### src/rtl/ps2_mouse_receiver_pkg.sv
// -----------------------------------------------------------------------------
// ps2_pkg : shared types and constants for the PS/2 mouse receive path.
//   state_t        receiver frame states (IDLE, DATA, PARITY, STOP, DONE)
//   PS2_DATA_BITS  data bits per device-to-host frame
//   ERR_*          BYTE_ERROR_CODE encodings (bit0 parity, bit1 stop)
//   frame_error()  error code for a captured data byte, parity bit and stop bit
// -----------------------------------------------------------------------------
package ps2_pkg;

   typedef enum logic [2:0] {
      IDLE,
      DATA,
      PARITY,
      STOP,
      DONE
   } state_t;

   localparam int PS2_DATA_BITS = 8;

   localparam logic [1:0] ERR_NONE   = 2'b00;
   localparam logic [1:0] ERR_PARITY = 2'b01;
   localparam logic [1:0] ERR_STOP   = 2'b10;

   // Odd parity: the nine data+parity bits must hold an odd number of ones.
   function automatic logic [1:0] frame_error(input logic [PS2_DATA_BITS-1:0] data,
                                              input logic parity,
                                              input logic stop);
      logic [1:0] code;
      code = ERR_NONE;
      if (~(^data ^ parity)) code = code | ERR_PARITY;
      if (!stop)             code = code | ERR_STOP;
      return code;
   endfunction

endpackage

### src/rtl/ps2_mouse_receiver_if.sv
// -----------------------------------------------------------------------------
// ps2_mouse_receiver_if : mouse-line and byte-delivery signals of the receiver.
//   CLK_MOUSE_IN / DATA_MOUSE_IN  raw mouse lines (asynchronous to CLK)
//   READ_ENABLE                   reception permitted when high
//   BYTE_READ / BYTE_ERROR_CODE   last received byte and its error code
//   BYTE_READY                    one-cycle strobe for a new byte
// modport master : mouse master state machine side (drives lines and enable)
// modport slave  : receiver side
// -----------------------------------------------------------------------------
interface ps2_mouse_receiver_if;
   import ps2_pkg::*;

   logic                     CLK_MOUSE_IN;
   logic                     DATA_MOUSE_IN;
   logic                     READ_ENABLE;
   logic [PS2_DATA_BITS-1:0] BYTE_READ;
   logic [1:0]               BYTE_ERROR_CODE;
   logic                     BYTE_READY;

   modport master (
      output CLK_MOUSE_IN, DATA_MOUSE_IN, READ_ENABLE,
      input  BYTE_READ, BYTE_ERROR_CODE, BYTE_READY
   );

   modport slave (
      input  CLK_MOUSE_IN, DATA_MOUSE_IN, READ_ENABLE,
      output BYTE_READ, BYTE_ERROR_CODE, BYTE_READY
   );

endinterface

### src/rtl/ps2_mouse_receiver_edge_detect.sv
// -----------------------------------------------------------------------------
// ps2_edge_detect : synchroniser and falling-edge pulse for a PS/2 clock line.
//   clk, rst  system clock, asynchronous active-high reset
//   line_in   raw asynchronous line
//   fe        one-cycle pulse when the conditioned level goes 1 -> 0
// Build option PS2_RX_GLITCH_FILTER_EN inserts a 4-sample stability filter
// between the synchroniser and the edge detector.
// -----------------------------------------------------------------------------
module ps2_edge_detect (
   input  logic clk,
   input  logic rst,
   input  logic line_in,
   output logic fe
);

   logic [1:0] sync_q;
   logic       level;
   logic       level_prev_q;

   // NOTE: synchroniser flops preset to 1 so leaving reset on an idle bus
   // cannot fabricate a falling edge.
   always_ff @(posedge clk or posedge rst) begin
      if (rst) sync_q <= 2'b11;
      else     sync_q <= {sync_q[0], line_in};
   end

`ifdef PS2_RX_GLITCH_FILTER_EN
   logic [3:0] hist_q;
   logic       filt_q;

   // Level only moves after four consecutive equal synchronised samples.
   always_ff @(posedge clk or posedge rst) begin
      if (rst) begin
         hist_q <= 4'hF;
         filt_q <= 1'b1;
      end else begin
         hist_q <= {hist_q[2:0], sync_q[1]};
         if (&hist_q)       filt_q <= 1'b1;
         else if (~|hist_q) filt_q <= 1'b0;
      end
   end

   assign level = filt_q;
`else
   assign level = sync_q[1];
`endif

   // NOTE: sequential state uses non-blocking assignments so every flop
   // samples the pre-edge value of its neighbours.
   always_ff @(posedge clk or posedge rst) begin
      if (rst) level_prev_q <= 1'b1;
      else     level_prev_q <= level;
   end

   assign fe = level_prev_q & ~level;

endmodule

### src/rtl/ps2_mouse_receiver.sv
// -----------------------------------------------------------------------------
// ps2_mouse_receiver : host-side PS/2 device-to-host frame receiver.
//   CLK    system clock (100 MHz)
//   RESET  asynchronous, active-high reset
//   bus    ps2_mouse_receiver_if.slave: mouse lines, READ_ENABLE, byte outputs
// Frame: start(0), 8 data bits LSB first, odd parity, stop(1). One BYTE_READY
// strobe per complete frame; error frames are still delivered with a code.
// Parameters: TIMEOUT_CYCLES max CLK cycles between mouse-clock falling edges
// inside a frame; TIMEOUT_W counter width (2**TIMEOUT_W > TIMEOUT_CYCLES).
// Build option PS2_RX_GLITCH_FILTER_EN enables the mouse-clock glitch filter.
// -----------------------------------------------------------------------------
module ps2_mouse_receiver
   import ps2_pkg::*;
#(
   parameter int TIMEOUT_CYCLES = 20000,
   parameter int TIMEOUT_W      = 15
) (
   input  logic                 CLK,
   input  logic                 RESET,
   ps2_mouse_receiver_if.slave  bus
);

   localparam int                   CNT_W         = $clog2(PS2_DATA_BITS);
   localparam logic [CNT_W-1:0]     LAST_BIT      = CNT_W'(PS2_DATA_BITS - 1);
   localparam logic [TIMEOUT_W-1:0] TIMEOUT_LIMIT = TIMEOUT_W'(TIMEOUT_CYCLES);

   logic                     clk_fe;
   logic [1:0]               data_sync_q;
   logic                     data_bit;

   state_t                   state_q;
   logic [CNT_W-1:0]         bit_cnt_q;
   logic [PS2_DATA_BITS-1:0] shift_q;
   logic                     parity_q;
   logic                     stop_q;
   logic [TIMEOUT_W-1:0]     timeout_q;
   logic [PS2_DATA_BITS-1:0] byte_read_q;
   logic [1:0]               error_code_q;
   logic                     byte_ready_q;

   logic                     in_frame;
   logic                     timed_out;

   ps2_edge_detect u_clk_edge (
      .clk     (CLK),
      .rst     (RESET),
      .line_in (bus.CLK_MOUSE_IN),
      .fe      (clk_fe)
   );

   // Data line gets the same two-flop depth as the unfiltered clock path, so
   // the sample taken on fe belongs to the bit the clock edge framed.
   always_ff @(posedge CLK or posedge RESET) begin
      if (RESET) data_sync_q <= 2'b11;
      else       data_sync_q <= {data_sync_q[0], bus.DATA_MOUSE_IN};
   end

   assign data_bit  = data_sync_q[1];
   assign in_frame  = (state_q == DATA) || (state_q == PARITY) || (state_q == STOP);
   assign timed_out = in_frame && (timeout_q == TIMEOUT_LIMIT);

   always_ff @(posedge CLK or posedge RESET) begin
      if (RESET) begin
         state_q      <= IDLE;
         bit_cnt_q    <= '0;
         shift_q      <= '0;
         parity_q     <= 1'b0;
         stop_q       <= 1'b0;
         timeout_q    <= '0;
         byte_read_q  <= '0;
         error_code_q <= ERR_NONE;
         byte_ready_q <= 1'b0;
      end else begin
         byte_ready_q <= 1'b0;

         if (in_frame && !clk_fe) timeout_q <= timeout_q + TIMEOUT_W'(1);
         else                     timeout_q <= '0;

         // Abort and timeout take priority over any edge arriving this cycle.
         if (in_frame && (!bus.READ_ENABLE || timed_out)) begin
            state_q   <= IDLE;
            timeout_q <= '0;
         end else begin
            case (state_q)
               IDLE: begin
                  if (clk_fe && bus.READ_ENABLE && !data_bit) begin
                     state_q   <= DATA;
                     bit_cnt_q <= '0;
                  end
               end
               DATA: begin
                  if (clk_fe) begin
                     shift_q[bit_cnt_q] <= data_bit;
                     bit_cnt_q          <= bit_cnt_q + CNT_W'(1);
                     if (bit_cnt_q == LAST_BIT) state_q <= PARITY;
                  end
               end
               PARITY: begin
                  if (clk_fe) begin
                     parity_q <= data_bit;
                     state_q  <= STOP;
                  end
               end
               STOP: begin
                  if (clk_fe) begin
                     stop_q  <= data_bit;
                     state_q <= DONE;
                  end
               end
               DONE: begin
                  byte_read_q  <= shift_q;
                  error_code_q <= frame_error(shift_q, parity_q, stop_q);
                  byte_ready_q <= 1'b1;
                  state_q      <= IDLE;
               end
               default: state_q <= IDLE;
            endcase
         end
      end
   end

   assign bus.BYTE_READ       = byte_read_q;
   assign bus.BYTE_ERROR_CODE = error_code_q;
   assign bus.BYTE_READY      = byte_ready_q;

endmodule

### src/flat_wrapper.sv
// flat-port wrapper written by rule: the top's interface ports become plain ports
module ps2_mouse_receiver_flat import ps2_pkg::*;
#(
   parameter int TIMEOUT_CYCLES = 20000,
   parameter int TIMEOUT_W      = 15
)
  (CLK, RESET, bus_CLK_MOUSE_IN, bus_DATA_MOUSE_IN, bus_READ_ENABLE, bus_BYTE_READ, bus_BYTE_ERROR_CODE, bus_BYTE_READY);
  ps2_mouse_receiver_if bus_i ();
  input  logic CLK;
  input  logic RESET;
  input wire logic [$bits(bus_i.CLK_MOUSE_IN)-1:0] bus_CLK_MOUSE_IN;
  input wire logic [$bits(bus_i.DATA_MOUSE_IN)-1:0] bus_DATA_MOUSE_IN;
  input wire logic [$bits(bus_i.READ_ENABLE)-1:0] bus_READ_ENABLE;
  output wire logic [$bits(bus_i.BYTE_READ)-1:0] bus_BYTE_READ;
  output wire logic [$bits(bus_i.BYTE_ERROR_CODE)-1:0] bus_BYTE_ERROR_CODE;
  output wire logic [$bits(bus_i.BYTE_READY)-1:0] bus_BYTE_READY;
  assign bus_i.CLK_MOUSE_IN = bus_CLK_MOUSE_IN;
  assign bus_i.DATA_MOUSE_IN = bus_DATA_MOUSE_IN;
  assign bus_i.READ_ENABLE = bus_READ_ENABLE;
  assign bus_BYTE_READ = bus_i.BYTE_READ;
  assign bus_BYTE_ERROR_CODE = bus_i.BYTE_ERROR_CODE;
  assign bus_BYTE_READY = bus_i.BYTE_READY;
  ps2_mouse_receiver #(.TIMEOUT_CYCLES(TIMEOUT_CYCLES), .TIMEOUT_W(TIMEOUT_W)) u_core (.CLK(CLK), .RESET(RESET), .bus(bus_i));
endmodule
### config.mk
export PLATFORM = ihp-sg13g2
export DESIGN_NAME = ps2_mouse_receiver_flat
export DESIGN_NICKNAME = d
export VERILOG_FILES = /design/src/rtl/ps2_mouse_receiver_pkg.sv /design/src/rtl/ps2_mouse_receiver_if.sv /design/src/rtl/ps2_mouse_receiver_edge_detect.sv /design/src/rtl/ps2_mouse_receiver.sv /design/src/flat_wrapper.sv
export SDC_FILE = /design/constraint.sdc
export NUM_CORES = 1
export LEC_CHECK = 0
export ABC_AREA = 1
export BUFFER_PORTS_ARGS = -buffer_cell sg13g2_buf_4
export CORE_UTILIZATION = 30
export DETAILED_ROUTE_END_ITERATION = 8
export SETUP_SLACK_MARGIN = 0.5
export SYNTH_ARGS = -nofsm -noshare
export SYNTH_HDL_FRONTEND = slang
export SYNTH_SLANG_ARGS = --single-unit
### constraint.sdc
create_clock -name CLK -period 1.9 [get_ports CLK]
set_input_delay 0.38 -clock CLK [delete_from_list [all_inputs] [get_ports CLK]]
set_output_delay 0.38 -clock CLK [all_outputs]
set_load 0.03 [all_outputs]
### ihp-sg13g2_excerpts/config.mk
# Excerpt of ihp-sg13g2/config.mk
# A value set with ?= is a default, which the design's own settings replace.
export DONT_USE_CELLS += \
sg13g2_lgcp_1 \
sg13g2_sighold \
sg13g2_slgcp_1 \
sg13g2_dfrbp_2
export IO_PLACER_V ?= Metal2
export IO_PLACER_H ?= Metal3
export CORE_MARGIN ?= 17.5
export PLACE_DENSITY ?= 0.65
export MIN_ROUTING_LAYER    ?= Metal2
export MAX_ROUTING_LAYER    ?= Metal5
### ihp-sg13g2_excerpts/tech.lef
# Excerpt of ihp-sg13g2/lef/sg13g2_tech.lef
LAYER Metal1
  TYPE ROUTING ;
  DIRECTION HORIZONTAL ;
  PITCH 0.42 ;
  WIDTH 0.16 ;
END Metal1
LAYER Metal2
  TYPE ROUTING ;
  DIRECTION VERTICAL ;
  PITCH 0.48 ;
  WIDTH 0.20 ;
END Metal2
LAYER Metal3
  TYPE ROUTING ;
  DIRECTION HORIZONTAL ;
  PITCH 0.42 ;
  WIDTH 0.20 ;
END Metal3
LAYER Metal4
  TYPE ROUTING ;
  DIRECTION VERTICAL ;
  PITCH 0.48 ;
  WIDTH 0.20 ;
END Metal4
LAYER Metal5
  TYPE ROUTING ;
  DIRECTION HORIZONTAL ;
  PITCH 0.42 ;
  WIDTH 0.20 ;
END Metal5
# Excerpt of ihp-sg13g2/lef/sg13g2_stdcell.lef
SITE CoreSite
  CLASS CORE ;
  SIZE 0.48 BY 3.78 ;
END CoreSite
### ihp-sg13g2_excerpts/setRC.tcl
# Excerpt of ihp-sg13g2/setRC.tcl
# Resistance in kohm and capacitance in pF, per um of wire. Final timing uses extracted values instead.
set_layer_rc -layer Metal2 -resistance 2.53519E-03 -capacitance 1.69121E-04
set_layer_rc -layer Metal3 -resistance 1.54329E-03 -capacitance 1.82832E-04
set_layer_rc -layer Metal4 -resistance 6.31424E-04 -capacitance 1.66454E-04
set_layer_rc -layer Metal5 -resistance 6.84051E-04 -capacitance 8.57431E-05
set_wire_rc -signal -resistance 2.07259E-03 -capacitance 1.73072E-04
set_wire_rc -clock -resistance 2.48603E-03 -capacitance 1.44812E-04
### ihp-sg13g2_excerpts/cells.lib
/* Excerpt of the cell library that the flow read, with its values unchanged. Cells: for some kinds
   of gate, the type with the most total area after synthesis of the first run. It also covers part
   of the worst setup path after synthesis of the first run. Delay tables are given for some arcs of
   that path, cut to the rows and columns near its slews and loads. Further tables are examples,
   with their first few index points only. Other cells, attributes and tables are omitted. */
/* ihp-sg13g2/lib/sg13g2_stdcell_typ_1p20V_25C.lib */
library (sg13g2_stdcell_typ_1p20V_25C) {
  delay_model : table_lookup;
  capacitive_load_unit (1,pf);
  leakage_power_unit : "1pW";
  time_unit : "1ns";
  voltage_unit : "1V";
  nom_temperature : 25;
  nom_voltage : 1.2;
  operating_conditions (sg13g2_stdcell_typ_1p20V_25C) {
    process : 1;
    temperature : 25;
    voltage : 1.2;
  }
  lu_table_template (TIMING_DELAY_7x7ds1) {
    variable_1 : input_net_transition;
    variable_2 : total_output_net_capacitance;
  }
  power_lut_template (passive_POWER_7x1ds1) {
    variable_1 : input_transition_time;
  }
  cell (sg13g2_dfrbpq_1) {
    area : 48.9888;
    cell_leakage_power : 510.516;
    pin (Q) {
      direction : "output";
      function : "IQ";
      timing () {
        related_pin : "CLK";
        timing_sense : non_unate;
        timing_type : rising_edge;
        cell_rise (TIMING_DELAY_7x7ds1) {
          index_1 ("0.0186, 0.0966, 0.174");
          index_2 ("0.001, 0.0234, 0.039");
          values ( \
            "0.156312, 0.221556, 0.264872", \
            "0.193883, 0.259702, 0.303134", \
            "0.219552, 0.28525, 0.328671" \
          );
        }
      }
    }
    pin (CLK) {
      direction : "input";
      capacitance : 0.00276968;
      internal_power () {
        rise_power (passive_POWER_7x1ds1) {
          index_1 ("0.0186, 0.0966, 0.174");
          values ( \
            "0.0110468, 0.0106605, 0.0106869" \
          );
        }
      }
    }
    pin (D) {
      direction : "input";
      capacitance : 0.00141962;
    }
    pin (RESET_B) {
      direction : "input";
      capacitance : 0.00508666;
    }
    ff (IQ,IQN) {
      clear : "RESET_B'";
      clocked_on : "CLK";
      next_state : "D";
    }
  }
  cell (sg13g2_nand2_1) {
    area : 7.2576;
    cell_leakage_power : 81.2456;
    pin (Y) {
      direction : "output";
      function : "!(A*B)";
    }
    pin (A) {
      direction : "input";
      capacitance : 0.00288593;
    }
    pin (B) {
      direction : "input";
      capacitance : 0.00297812;
    }
  }
  cell (sg13g2_nand2_2) {
    area : 10.8864;
    pin (Y) {
      direction : "output";
      function : "!(A*B)";
      timing () {
        related_pin : "A";
        timing_sense : negative_unate;
        timing_type : combinational;
        cell_rise (TIMING_DELAY_7x7ds1) {
          index_1 ("0.0186, 0.0966");
          index_2 ("0.001, 0.0468");
          values ( \
            "0.0204448, 0.0866931", \
            "0.0389719, 0.129352" \
          );
        }
        cell_fall (TIMING_DELAY_7x7ds1) {
          index_1 ("0.0186, 0.0966, 0.174");
          index_2 ("0.001, 0.0468");
          values ( \
            "0.027759, 0.128487", \
            "0.0486642, 0.169885", \
            "0.0604594, 0.205843" \
          );
        }
      }
    }
    pin (A) {
      direction : "input";
      capacitance : 0.00559162;
    }
    pin (B) {
      direction : "input";
      capacitance : 0.00571313;
    }
  }
  cell (sg13g2_nor2_1) {
    area : 7.2576;
    cell_leakage_power : 82.9235;
    pin (Y) {
      direction : "output";
      function : "!(A+B)";
    }
    pin (A) {
      direction : "input";
      capacitance : 0.00304068;
    }
    pin (B) {
      direction : "input";
      capacitance : 0.00291906;
    }
  }
  cell (sg13g2_nor2b_2) {
    area : 12.7008;
    pin (Y) {
      direction : "output";
      function : "!(A+!B_N)";
      timing () {
        related_pin : "B_N";
        timing_sense : positive_unate;
        timing_type : combinational;
        cell_rise (TIMING_DELAY_7x7ds1) {
          index_1 ("0.0186, 0.0966");
          index_2 ("0.001, 0.0468");
          values ( \
            "0.0785573, 0.213982", \
            "0.116584, 0.252127" \
          );
        }
      }
    }
    pin (A) {
      direction : "input";
      capacitance : 0.00567165;
    }
    pin (B_N) {
      direction : "input";
      capacitance : 0.00268047;
    }
  }
  cell (sg13g2_nor3_2) {
    area : 16.3296;
    pin (Y) {
      direction : "output";
      function : "!(A+B+C)";
      timing () {
        related_pin : "C";
        timing_sense : negative_unate;
        timing_type : combinational;
        cell_rise (TIMING_DELAY_7x7ds1) {
          index_1 ("0.0186, 0.0966, 0.174");
          index_2 ("0.001, 0.0468");
          values ( \
            "0.0462979, 0.253526", \
            "0.0695274, 0.282839", \
            "0.0837911, 0.313448" \
          );
        }
      }
    }
    pin (A) {
      direction : "input";
      capacitance : 0.00575969;
    }
    pin (B) {
      direction : "input";
      capacitance : 0.0057518;
    }
    pin (C) {
      direction : "input";
      capacitance : 0.00557185;
    }
  }
  cell (sg13g2_o21ai_1) {
    area : 9.072;
    cell_leakage_power : 126.64;
    pin (Y) {
      direction : "output";
      function : "!((A1+A2)*B1)";
    }
    pin (A1) {
      direction : "input";
      capacitance : 0.00337155;
    }
    pin (A2) {
      direction : "input";
      capacitance : 0.0033406;
    }
    pin (B1) {
      direction : "input";
      capacitance : 0.00320963;
    }
  }
}
---- Cells and area after synthesis of the first run, for the excerpt's cell types ----
cells by type
  library cell                   number  area (um2)
  dfrbpq_1                       47      2302.5
  nand2_1                        34      246.8
  nor2_1                         25      181.4
  o21ai_1                        19      172.4
  nor3_2                         3       49.0
  nand2_2                        3       32.7
  nor2b_2                        1       12.7
  types not in the excerpt (15)  91      843.7
  total                          223     3841.1

---- Worst setup path after synthesis of the first run, arc by arc ----
Ideal clock, no wire load.
start of the path
  path type ............................... register to register
  launch clock arrival .................... 0.0000 ns
arc by arc
  library cell  arc     edge in and out  input slew (ns)  fanout  load capacitance (pF)  cell delay (ns)  output arrival (ns)
  dfrbpq_1      CLK->Q  rise->rise       0.0000           3       0.0117                 0.1785           0.1785
  nand2_2       A->Y    rise->fall       0.0583           3       0.0111                 0.0628           0.2413
  nor3_2        C->Y    fall->rise       0.0514           4       0.0118                 0.1056           0.3468
  nand3_1       A->Y    rise->fall       0.1132           3       0.0111                 0.1411           0.4879
  nor3_2        C->Y    fall->rise       0.1253           4       0.0118                 0.1266           0.6145
  nand3_1       A->Y    rise->fall       0.1231           3       0.0111                 0.1442           0.7587
  nor3_2        C->Y    fall->rise       0.1269           4       0.0151                 0.1430           0.9017
  nand2_2       A->Y    rise->fall       0.1425           2       0.0077                 0.0756           0.9773
  nand2_2       A->Y    fall->rise       0.0561           1       0.0027                 0.0323           1.0096
  nor2b_2       B_N->Y  rise->rise       0.0235           1       0.0014                 0.0821           1.0917
at the end point
  data arrival time ....................... 1.0917 ns
  data required time ...................... 1.7808 ns
  setup slack ............................. 0.6891 ns

==> impl_metrics.toml, run 1 <==
[clocking]
cts_tree = "done"
cts_buffer_depth = 2
cts_buffers = 9
cts_root_buf = "buf_4"
h-tree-depth = 3
path_clk_slew_ns = 0.04
clkSinkCount = 47
postCtsHoldBufs = 0
clk_latency_ns = 0.23

[power]
p_leak_uw = 0.517
ir_drop_mv = 3.32
p_per_area_nw_per_um2 = 541

[placed_design]
place.gp.congestion = 0.463
port_buffers = 15
dpl.hpwl_microns = 4020
dp_cells = 246
dpl_cell_area_sq_um = 4120

[sta]
clock_skew_ns = 0.00945
worstMarginPinSlew_ns = 0.236
grt_setup_unrepaired = "yes"
hold_viol_final = 0
setup-violations-final = 0
fin_crit_ns = 1.36
max_freq_mhz = 735
slew_violations = 0
maxSlewHeadroom_pct = 90.6
drv_fanout = 0
tns_ns = 0
period_share_pct = 71.6

[die]
taps = 0
die_w_microns = 148
die_y_microns = 148
boundaryPins = 16
die_area_sq_um = 21900
rows = 29
core_area_sq_um = 12400
start_util_pct = 31.1

[routing]
drt_first_iter_violations = 67
detail_route.first_pass.iterations = 4
drc = 0
detail_route.vias_per_cell = 5.84
wirelength_microns = 5430
vias = 1531
final_antenna_net_count = 0
wl_per_cell_microns = 20.7

[global_routing]
grt_pass1_wl_microns = 9250
grt_pass1_vias = 1594
antenna_found_initial = 0
globalRouteTotalUtil_pct = 3.75
globalRoute.totalOverflow = 0
grt_max_degree = 9

[yosys]
synth.cell_area_sq_um = 3840
synth_compound_area_share_pct = 5.90
synthXorXnorAreaFrac_pct = 3.40
syn_area_per_cell_sq_um = 17.2
yosys_warnings = 1
synthSimpleGateAreaFrac_pct = 22.2
synth_fp_nets = 228
ys_seq_elements = 47
synth.area.mux_share_pct = 3.78
synth_comb_area_leader = "simple AND/OR/NAND/NOR gates"
syn_inst = 223
seq_area_frac_synth_pct = 59.9
synth.distinct_cells = 22

[setup_path]
cp_max_fo = 4
worstSetupPathType = "register to register"
critPathLaunchType = "register"
worstPathArrival_ns = 1.47
r2r_slack_ns = 0.54
r2r_cells = 9
critPathRequiredTime_ns = 2.01
endpoint_kind = "register"

[final_layout]
drive_gt1_share_pct = 15.3
final_cells = 262
design_area_sq_um = 4330
layout.nets = 268
area_delta_synth_final_pct = 12.7
antenna_cells = 0

[min_path]
hold_class = "register to register"
min_path_cells = 0

[status]
status = "finished clean"

[flow_run]
maxCapViolCount = 0
==> cells in the final DEF (no fill, tap or decap), types with 4 or more instances in the layout <==
| master | netlist | layout |
|---|---|---|
| o21ai_1 | 19 | 19 |
| nor3_1 | 15 | 14 |
| nor2b_1 | 5 | 5 |
| buf_1 | 3 | 16 |
| mux2_1 | 8 | 8 |
| nand2_1 | 34 | 34 |
| nand3_1 | 8 | 8 |
| buf_4 | 0 | 24 |
| nor2_1 | 25 | 25 |
| xnor2_1 | 7 | 7 |
| nor3_2 | 3 | 4 |
| a21oi_1 | 6 | 5 |
| dfrbpq_1 | 47 | 44 |
| inv_1 | 28 | 28 |
==> power breakdown <==
part	total [uW]	internal (uW)	switching, uW
clock network	385	176	209
logic	379	166	213
registers	1580	1510	68.9
==> through the flow <==
step	setup slack [ns]	hold slack [ns]	utilization, %	total power, uW
after floorplan	0.689	0.184	-	1850
after global placement	0.453	0.184	33.3	1960
after detailed placement	0.460	0.184	33.3	1970
after CTS	0.533	0.196	34.5	2350
after global routing	0.385	0.203	35.0	2460
final	0.539	0.196	35.0	2340
==> synth_stat cells, drive strengths merged <==
cell type   n  area, sq um
nand4       1         10.9
buf         3         21.8
nor2       25          181
dfrbpq     47         2300
and2        1         9.07
nand2      37          279
nor3       18          185
mux2        8          145
xor2        2         29.0
nand2b      3         27.2
nand3       8         72.6
xnor2       7          102
or2         1         9.07
a21oi       6         54.4
nor2b       6         58.1
nor4        2         21.8
o21ai      19          172
inv        29          160
==> critical path, stage by stage, from the launching register on <==
cell and delay, ns:
dfrbpq_2 0.20, nand2_2 0.07, nor3_2 0.12, nand3_1 0.16, nor3_2 0.14, nand3_1 0.17
nor3_2 0.16, buf_1 0.11, o21ai_1 0.06, nor2b_1 0.05
==> what timing repair did <==
item	CTS	global route
setup buffers	0	6
hold endpoints to repair	0	0
pin swaps	0	0
gates resized for setup	2	5
setup endpoints to repair	8	21
==> routing by layer <==
layer | routed length, microns | track usage, % | vias up
Metal1 | - | - | 835
Metal3 | 2500 | 6.37 | 10
Metal5 | 0 | 0 | -
Metal2 | 2880 | 8.90 | 686
Metal4 | 46 | 0 | 0
==> path summary, 6_finish.rpt <==
check	start	end
max	u_core.timeout_q[1]$_DFF_PP0_	u_core.timeout_q[13]$_DFF_PP0_
min	u_core.data_sync_q[0]$_DFF_PP1_	u_core.data_sync_q[1]$_DFF_PP1_
max reg2reg	u_core.timeout_q[1]$_DFF_PP0_	u_core.timeout_q[13]$_DFF_PP0_
min reg2reg	u_core.data_sync_q[0]$_DFF_PP1_	u_core.data_sync_q[1]$_DFF_PP1_
max in group asynchronous	RESET	u_core.timeout_q[12]$_DFF_PP0_
min in group asynchronous	RESET	u_core.shift_q[2]$_DFFE_PP0P_
==> sequential cells by signal (all words and copies together) (netlist names) <==
register                        flops
u_core.parity_q                     1
u_core.u_clk_edge.level_prev_q      1
u_core.stop_q                       1
u_core.bus.BYTE_ERROR_CODE          2
u_core.data_sync_q                  2
u_core.bit_cnt_q                    3
u_core.u_clk_edge.sync_q            2
u_core.bus.BYTE_READ                8
u_core.timeout_q                   15
u_core.shift_q                      8
u_core.bus.BYTE_READY               1
u_core.state_q                      3
==> layout make-up <==
class / count / area, sq um
fillers: 808 / 8040
multi-input cells: 144 / 1380
inverters: 29 / 161
clock inverters: 1 / 5.44
clock buffers: 9 / 131
repair buffers: 32 / 343
flip-flops and latches: 47 / 2310
==> cell families after synthesis <==
| kind of cell | Yosys count |
|---|---|
| xor+xnor | 9 |
| simple gates | 102 |
| flops | 47 |
| compound gates | 25 |
| mux | 8 |
| buf+inv | 32 |
No activity file was read; power rests on OpenSTA's default activity.
==> inputs of run 2 (changes only) <==
==> constraint.sdc (replaced) <==
create_clock -name CLK -period 1.4 [get_ports CLK]
set_input_delay 0.28 -clock CLK [delete_from_list [all_inputs] [get_ports CLK]]
set_output_delay 0.28 -clock CLK [all_outputs]
set_load 0.03 [all_outputs]
==> run 2 against run 1 <==
  * Clock power rose by 52%
  * Sequential power grew 36%
  * Global-route usage about the same
  * Cell area grew 9.3%
  * Hold slack worse by 0.033 ns
  * Via count increased by 6.1%
  * Register-to-register slack lost 0.35 ns
  * Setup slack lost 0.35 ns
  * Critical path type unchanged
  * Largest power group unchanged
==> impl_metrics.toml, run 2 (synthesis gave the netlist of run 1 again) <==
[die]
die_y_microns = 148
rows = 29
die_area_sq_um = 21900
taps = 0
core_area_sq_um = 12400
die_w_microns = 148
boundaryPins = 16
start_util_pct = 31.1

[sta]
hold_viol_final = 0
grt_setup_unrepaired = "yes"
setup-violations-final = 0
tns_ns = 0
worstMarginPinSlew_ns = 0.233
drv_fanout = 0
maxSlewHeadroom_pct = 90.7
clock_skew_ns = 0.00790
whs_ns = 0.163
period_share_pct = 86.7
fin_crit_ns = 1.21
slew_violations = 0
max_freq_mhz = 824

[global_routing]
antenna_found_initial = 0
globalRoute.totalOverflow = 0
globalRouteTotalUtil_pct = 3.73
grt_pass1_vias = 1578
grt_max_degree = 9
grt_pass1_wl_microns = 9250

[power]
p_per_area_nw_per_um2 = 700
ir_drop_mv = 8.23
power.total_uw = 3310
p_leak_uw = 0.503

[clocking]
path_clk_slew_ns = 0.05
cts_buffer_depth = 2
clk_latency_ns = 0.23
h-tree-depth = 3
cts_root_buf = "buf_4"
postCtsHoldBufs = 0
clkSinkCount = 47
cts_buffers = 9
cts_tree = "done"

[final_layout]
area_delta_synth_final_pct = 23.2
antenna_cells = 0
design_area_sq_um = 4730
mostFrequentLayoutCells = "41 x dfrbpq_1, 37 x buf_1, 27 x nand2_1"
layout.nets = 290
final_common_cell = "dfrbpq_1"
drive_gt1_share_pct = 28.3
largest_reg_flops = 15
fin_util_pct = 38.3
top_register = "u_core.timeout_q"

[flow_run]
maxCapViolCount = 0

[setup_path]
worstSetupPathType = "register to register"
r2r_slack_ns = 0.19
endpoint_kind = "register"
cp_slowest_stage_delay_ns = 0.20
path_cells = "nand2_2 -> nor3_2 -> nand3_1 -> nor3_2 -> nand3_1 -> buf_1 -> buf_2 -> nor2_2 -> nor2_2 -> nor3_2"
cp_max_fo = 2
worstPathArrival_ns = 1.33
crit_path_top_delay_cell = "dfrbpq_2"
critPathMostFrequentCell = "nor3_2"
critPathRequiredTime_ns = 1.51
critPathLaunchType = "register"

[placed_design]
dpl_cell_area_sq_um = 4240
port_buffers = 15
place.gp.congestion = 0.464
dpl.hpwl_microns = 3780

[status]
status = "finished clean"

[routing]
detail_route.vias_per_cell = 5.60
drt_first_iter_violations = 126
drc = 0
wl_per_cell_microns = 19.6
detail_route.first_pass.iterations = 4
wirelength_metal2_microns = 2990
wirelength_microns = 5680
vias = 1624
wl_metal4_microns = 185
wl_metal3_microns = 2500
final_antenna_net_count = 0

[min_path]
hold_class = "input pin to register"
-- run 2: metrics by stage --
| stage | worst slack (ns) | std cells |
|---|---|---|
| after floorplan | 0.196 | 223 |
| after global placement | 0.160 | 246 |
| after detailed placement | 0.103 | 246 |
| after CTS | 0.169 | 275 |
| after global routing | 0.0636 | 290 |
| final | 0.186 | 290 |
-- run 2: path summary, 6_finish.rpt --
kind,start,endpoint,cells after the start
min reg2reg,u_core.data_sync_q[0]$_DFF_PP1_,u_core.data_sync_q[1]$_DFF_PP1_,0
min,bus_CLK_MOUSE_IN,u_core.u_clk_edge.sync_q[0]$_DFF_PP1_,2
max reg2reg,u_core.timeout_q[1]$_DFF_PP0_,u_core.timeout_q[12]$_DFF_PP0_,10
max,u_core.timeout_q[1]$_DFF_PP0_,u_core.timeout_q[12]$_DFF_PP0_,10
max in group asynchronous,RESET,u_core.data_sync_q[0]$_DFF_PP1_,4
min in group asynchronous,RESET,u_core.shift_q[3]$_DFFE_PP0P_,2
-- run 2: final cells by class --
| type | count | area (sq um) |
|---|---|---|
| fill | 765 | 7630 |
| multi-input combinational | 144 | 1520 |
| clock inverter | 1 | 5.44 |
| sequential | 47 | 2310 |
| clock buffer | 15 | 174 |
| timing repair buffer | 54 | 544 |
| inverter | 29 | 181 |
-- run 2: critical path: cells and delay by family (launching register included) --
family	cells	cell delay, ns
flops	1	0.20
buf+inv	2	0.20
simple gates	8	0.70
-- run 2: timing repair --
action / CTS / global route
resized for setup: 17 / 15
setup buffers: 13 / 15
pin swaps: 12 / 17
endpoints found under the setup margin: 38 / 37
-- run 2: per-layer routing --
| layer | share of wire, % | up-vias | global-route usage (%) |
|---|---|---|---|
| Metal1 | - | 884 | - |
| Metal2 | 53 | 706 | 9.38 |
| Metal3 | 44 | 34 | 5.92 |
| Metal4 | 3.3 | 0 | 0 |
| Metal5 | 0 | - | 0 |
-- run 2: report_power, final --
| group | internal [uW] | switching (uW) |
|---|---|---|
| Clock | 286 | 297 |
| Sequential | 2050 | 97.7 |
| Combinational | 264 | 318 |
| Total | 2600 | 713 |
==> inputs of run 3 (changes only) <==
--- a/config.mk
+++ b/config.mk
@@ -7,8 +7,11 @@
 export LEC_CHECK = 0
 export ABC_AREA = 1
 export BUFFER_PORTS_ARGS = -buffer_cell sg13g2_buf_4
+export CORE_ASPECT_RATIO = 0.8
 export CORE_UTILIZATION = 30
+export CTS_CLUSTER_DIAMETER = 40
 export DETAILED_ROUTE_END_ITERATION = 8
+export RECOVER_POWER = 100
 export SETUP_SLACK_MARGIN = 0.5
 export SYNTH_ARGS = -nofsm -noshare
 export SYNTH_HDL_FRONTEND = slang
==> run 3 against run 2 <==
  * Clock skew shrank 0.00074 ns
  * Hold slack improved by 0.034 ns
  * Routed wire length grew 9.7%
  * Critical path type unchanged
  * Power up 2.3%
  * Register-to-register slack got worse by 0.03 ns
  * Sequential share of layout area about the same
  * Largest power group unchanged
  * Flip-flop and latch count unchanged
==> impl_metrics.toml, run 3 (synthesis gave the netlist of run 1 again) <==
[clocking]
clkSinkCount = 47
path_clk_slew_ns = 0.05
h-tree-depth = 3
postCtsHoldBufs = 0
cts_root_buf = "buf_4"
clk_latency_ns = 0.23
cts_tree = "done"
cts_buffer_depth = 2
cts_buffers = 9

[placed_design]
port_buffers = 15
dp_cells = 247
dpl.hpwl_microns = 4060
place.gp.congestion = 0.453

[final_layout]
drive_gt1_share_pct = 23.8
mostFrequentLayoutCells = "62 x buf_1, 38 x dfrbpq_1, 24 x inv_1"
final_cells = 302
final.fill_count = 797
top_register = "u_core.timeout_q"
seq_area_sq_um = 2320
layout.nets = 302
area_delta_synth_final_pct = 23.6
largest_reg_flops = 15
antenna_cells = 0
final_common_cell = "buf_1"
multi_input_area_sq_um = 1510

[sta]
period_share_pct = 89.0
slew_violations = 0
fin_crit_ns = 1.25
hold_viol_final = 0
clock_skew_ns = 0.00716
drv_fanout = 0
grt_setup_unrepaired = "yes"
setup-violations-final = 0
whs_ns = 0.197
tns_ns = 0
maxSlewHeadroom_pct = 90.7
max_freq_mhz = 803
worstMarginPinSlew_ns = 0.234

[die]
start_util_pct = 31.0
die_y_microns = 136
die_area_sq_um = 22000
rows = 26
boundaryPins = 16
die_w_microns = 162
taps = 0
core_area_sq_um = 12400

[status]
status = "finished clean"

[min_path]
hold_class = "register to register"

[setup_path]
cp_top_family = "simple AND/OR/NAND/NOR gates"
critPathRequiredTime_ns = 1.51
worstPathArrival_ns = 1.35
critPathLaunchType = "register"
cp_slowest_stage_delay_ns = 0.19
path_cells = "buf_1 -> buf_1 -> nor2_2 -> nand2_1 -> nor4_1 -> a21oi_1 -> buf_1 -> nand2_2 -> nor2_2 -> nand2_1 -> nand2_2 -> o21ai_1"
endpoint_kind = "register"
cp_max_fo = 4
crit_buf_inv = 3
crit_path_top_delay_cell = "dfrbpq_1"
worstSetupPathType = "register to register"
critPathMostFrequentCell = "buf_1"

[global_routing]
grt_max_degree = 9
globalRoute.totalOverflow = 0
grt_pass1_wl_microns = 10200
grt_pass1_vias = 1689
antenna_found_initial = 0
globalRouteTotalUtil_pct = 4.12

[power]
p_per_area_nw_per_um2 = 714
p_leak_uw = 0.497
ir_drop_mv = 11.6

[routing]
wl_per_cell_microns = 20.6
detail_route.vias_per_cell = 5.48
drc = 0
drt_first_iter_violations = 70
vias = 1654
final_antenna_net_count = 0
wirelength_microns = 6230
detail_route.first_pass.iterations = 4

[flow_run]
maxCapViolCount = 0
[run 3: final cells by class]
class | instances | area share (%)
sequential | 47 | 48.9
clock inverter | 1 | 0.115
timing repair buffer | 66 | 11.8
inverter | 29 | 3.71
clock buffer | 15 | 3.67
multi-input combinational | 144 | 31.8
[run 3: worst register-to-register path: stages, from the launching register on]
cell	delay, ns
dfrbpq_1	0.19
buf_1	0.07
buf_1	0.07
nor2_2	0.06
nand2_1	0.05
nor4_1	0.13
a21oi_1	0.15
buf_1	0.12
nand2_2	0.05
nor2_2	0.06
nand2_1	0.08
nand2_2	0.05
o21ai_1	0.03
[run 3: layer usage]
| layer | part of all wire (%) | vias to the layer above | wire length [microns] | GRT usage [%] |
|---|---|---|---|---|
| Metal3 | 44 | 19 | 2730 | 6.52 |
| Metal4 | 2.2 | 0 | 138 | 0 |
| Metal1 | - | 910 | - | - |
| Metal5 | 0 | - | 0 | 0 |
| Metal2 | 54 | 725 | 3370 | 10.5 |
[run 3: final timing paths]
kind,from,endpoint,slack [ns],cells after the start
hold / removal,u_core.data_sync_q[0]$_DFF_PP1_,u_core.data_sync_q[1]$_DFF_PP1_,0.20,0
setup / recovery,u_core.timeout_q[1]$_DFF_PP0_,u_core.shift_q[0]$_DFFE_PP0P_,0.15,12
hold reg to reg,u_core.data_sync_q[0]$_DFF_PP1_,u_core.data_sync_q[1]$_DFF_PP1_,0.20,0
min in group asynchronous,RESET,u_core.shift_q[7]$_DFFE_PP0P_,0.48,2
max in group asynchronous,RESET,u_core.timeout_q[9]$_DFF_PP0_,0.39,4
setup reg to reg,u_core.timeout_q[1]$_DFF_PP0_,u_core.shift_q[0]$_DFFE_PP0P_,0.15,12
[run 3: metrics by stage]
| stage | worst slack (ns) | cell area (sq um) | total power (uW) | utilization (%) |
|---|---|---|---|---|
| 4_1_cts | 0.168 | 4790 | 3400 | 38.6 |
| 5_1_grt | 0.0293 | 4750 | 3550 | 38.3 |
| 3_3_place_gp | 0.163 | 4230 | 2690 | 34.1 |
| 6_report | 0.154 | 4750 | 3390 | 38.3 |
| 3_5_place_dp | 0.0974 | 4230 | 2700 | 34.1 |
| 2_1_floorplan | 0.196 | 3940 | 2550 | - |
[run 3: report_power, final]
part,internal [uW],switching (uW)
Combinational,299,363
Clock,287,300
Sequential,2050,89.7
[run 3: what timing repair did]
item	CTS	global route
gates resized for setup	39	14
setup endpoints to repair	35	40
setup buffers	30	9
pin swaps	17	15
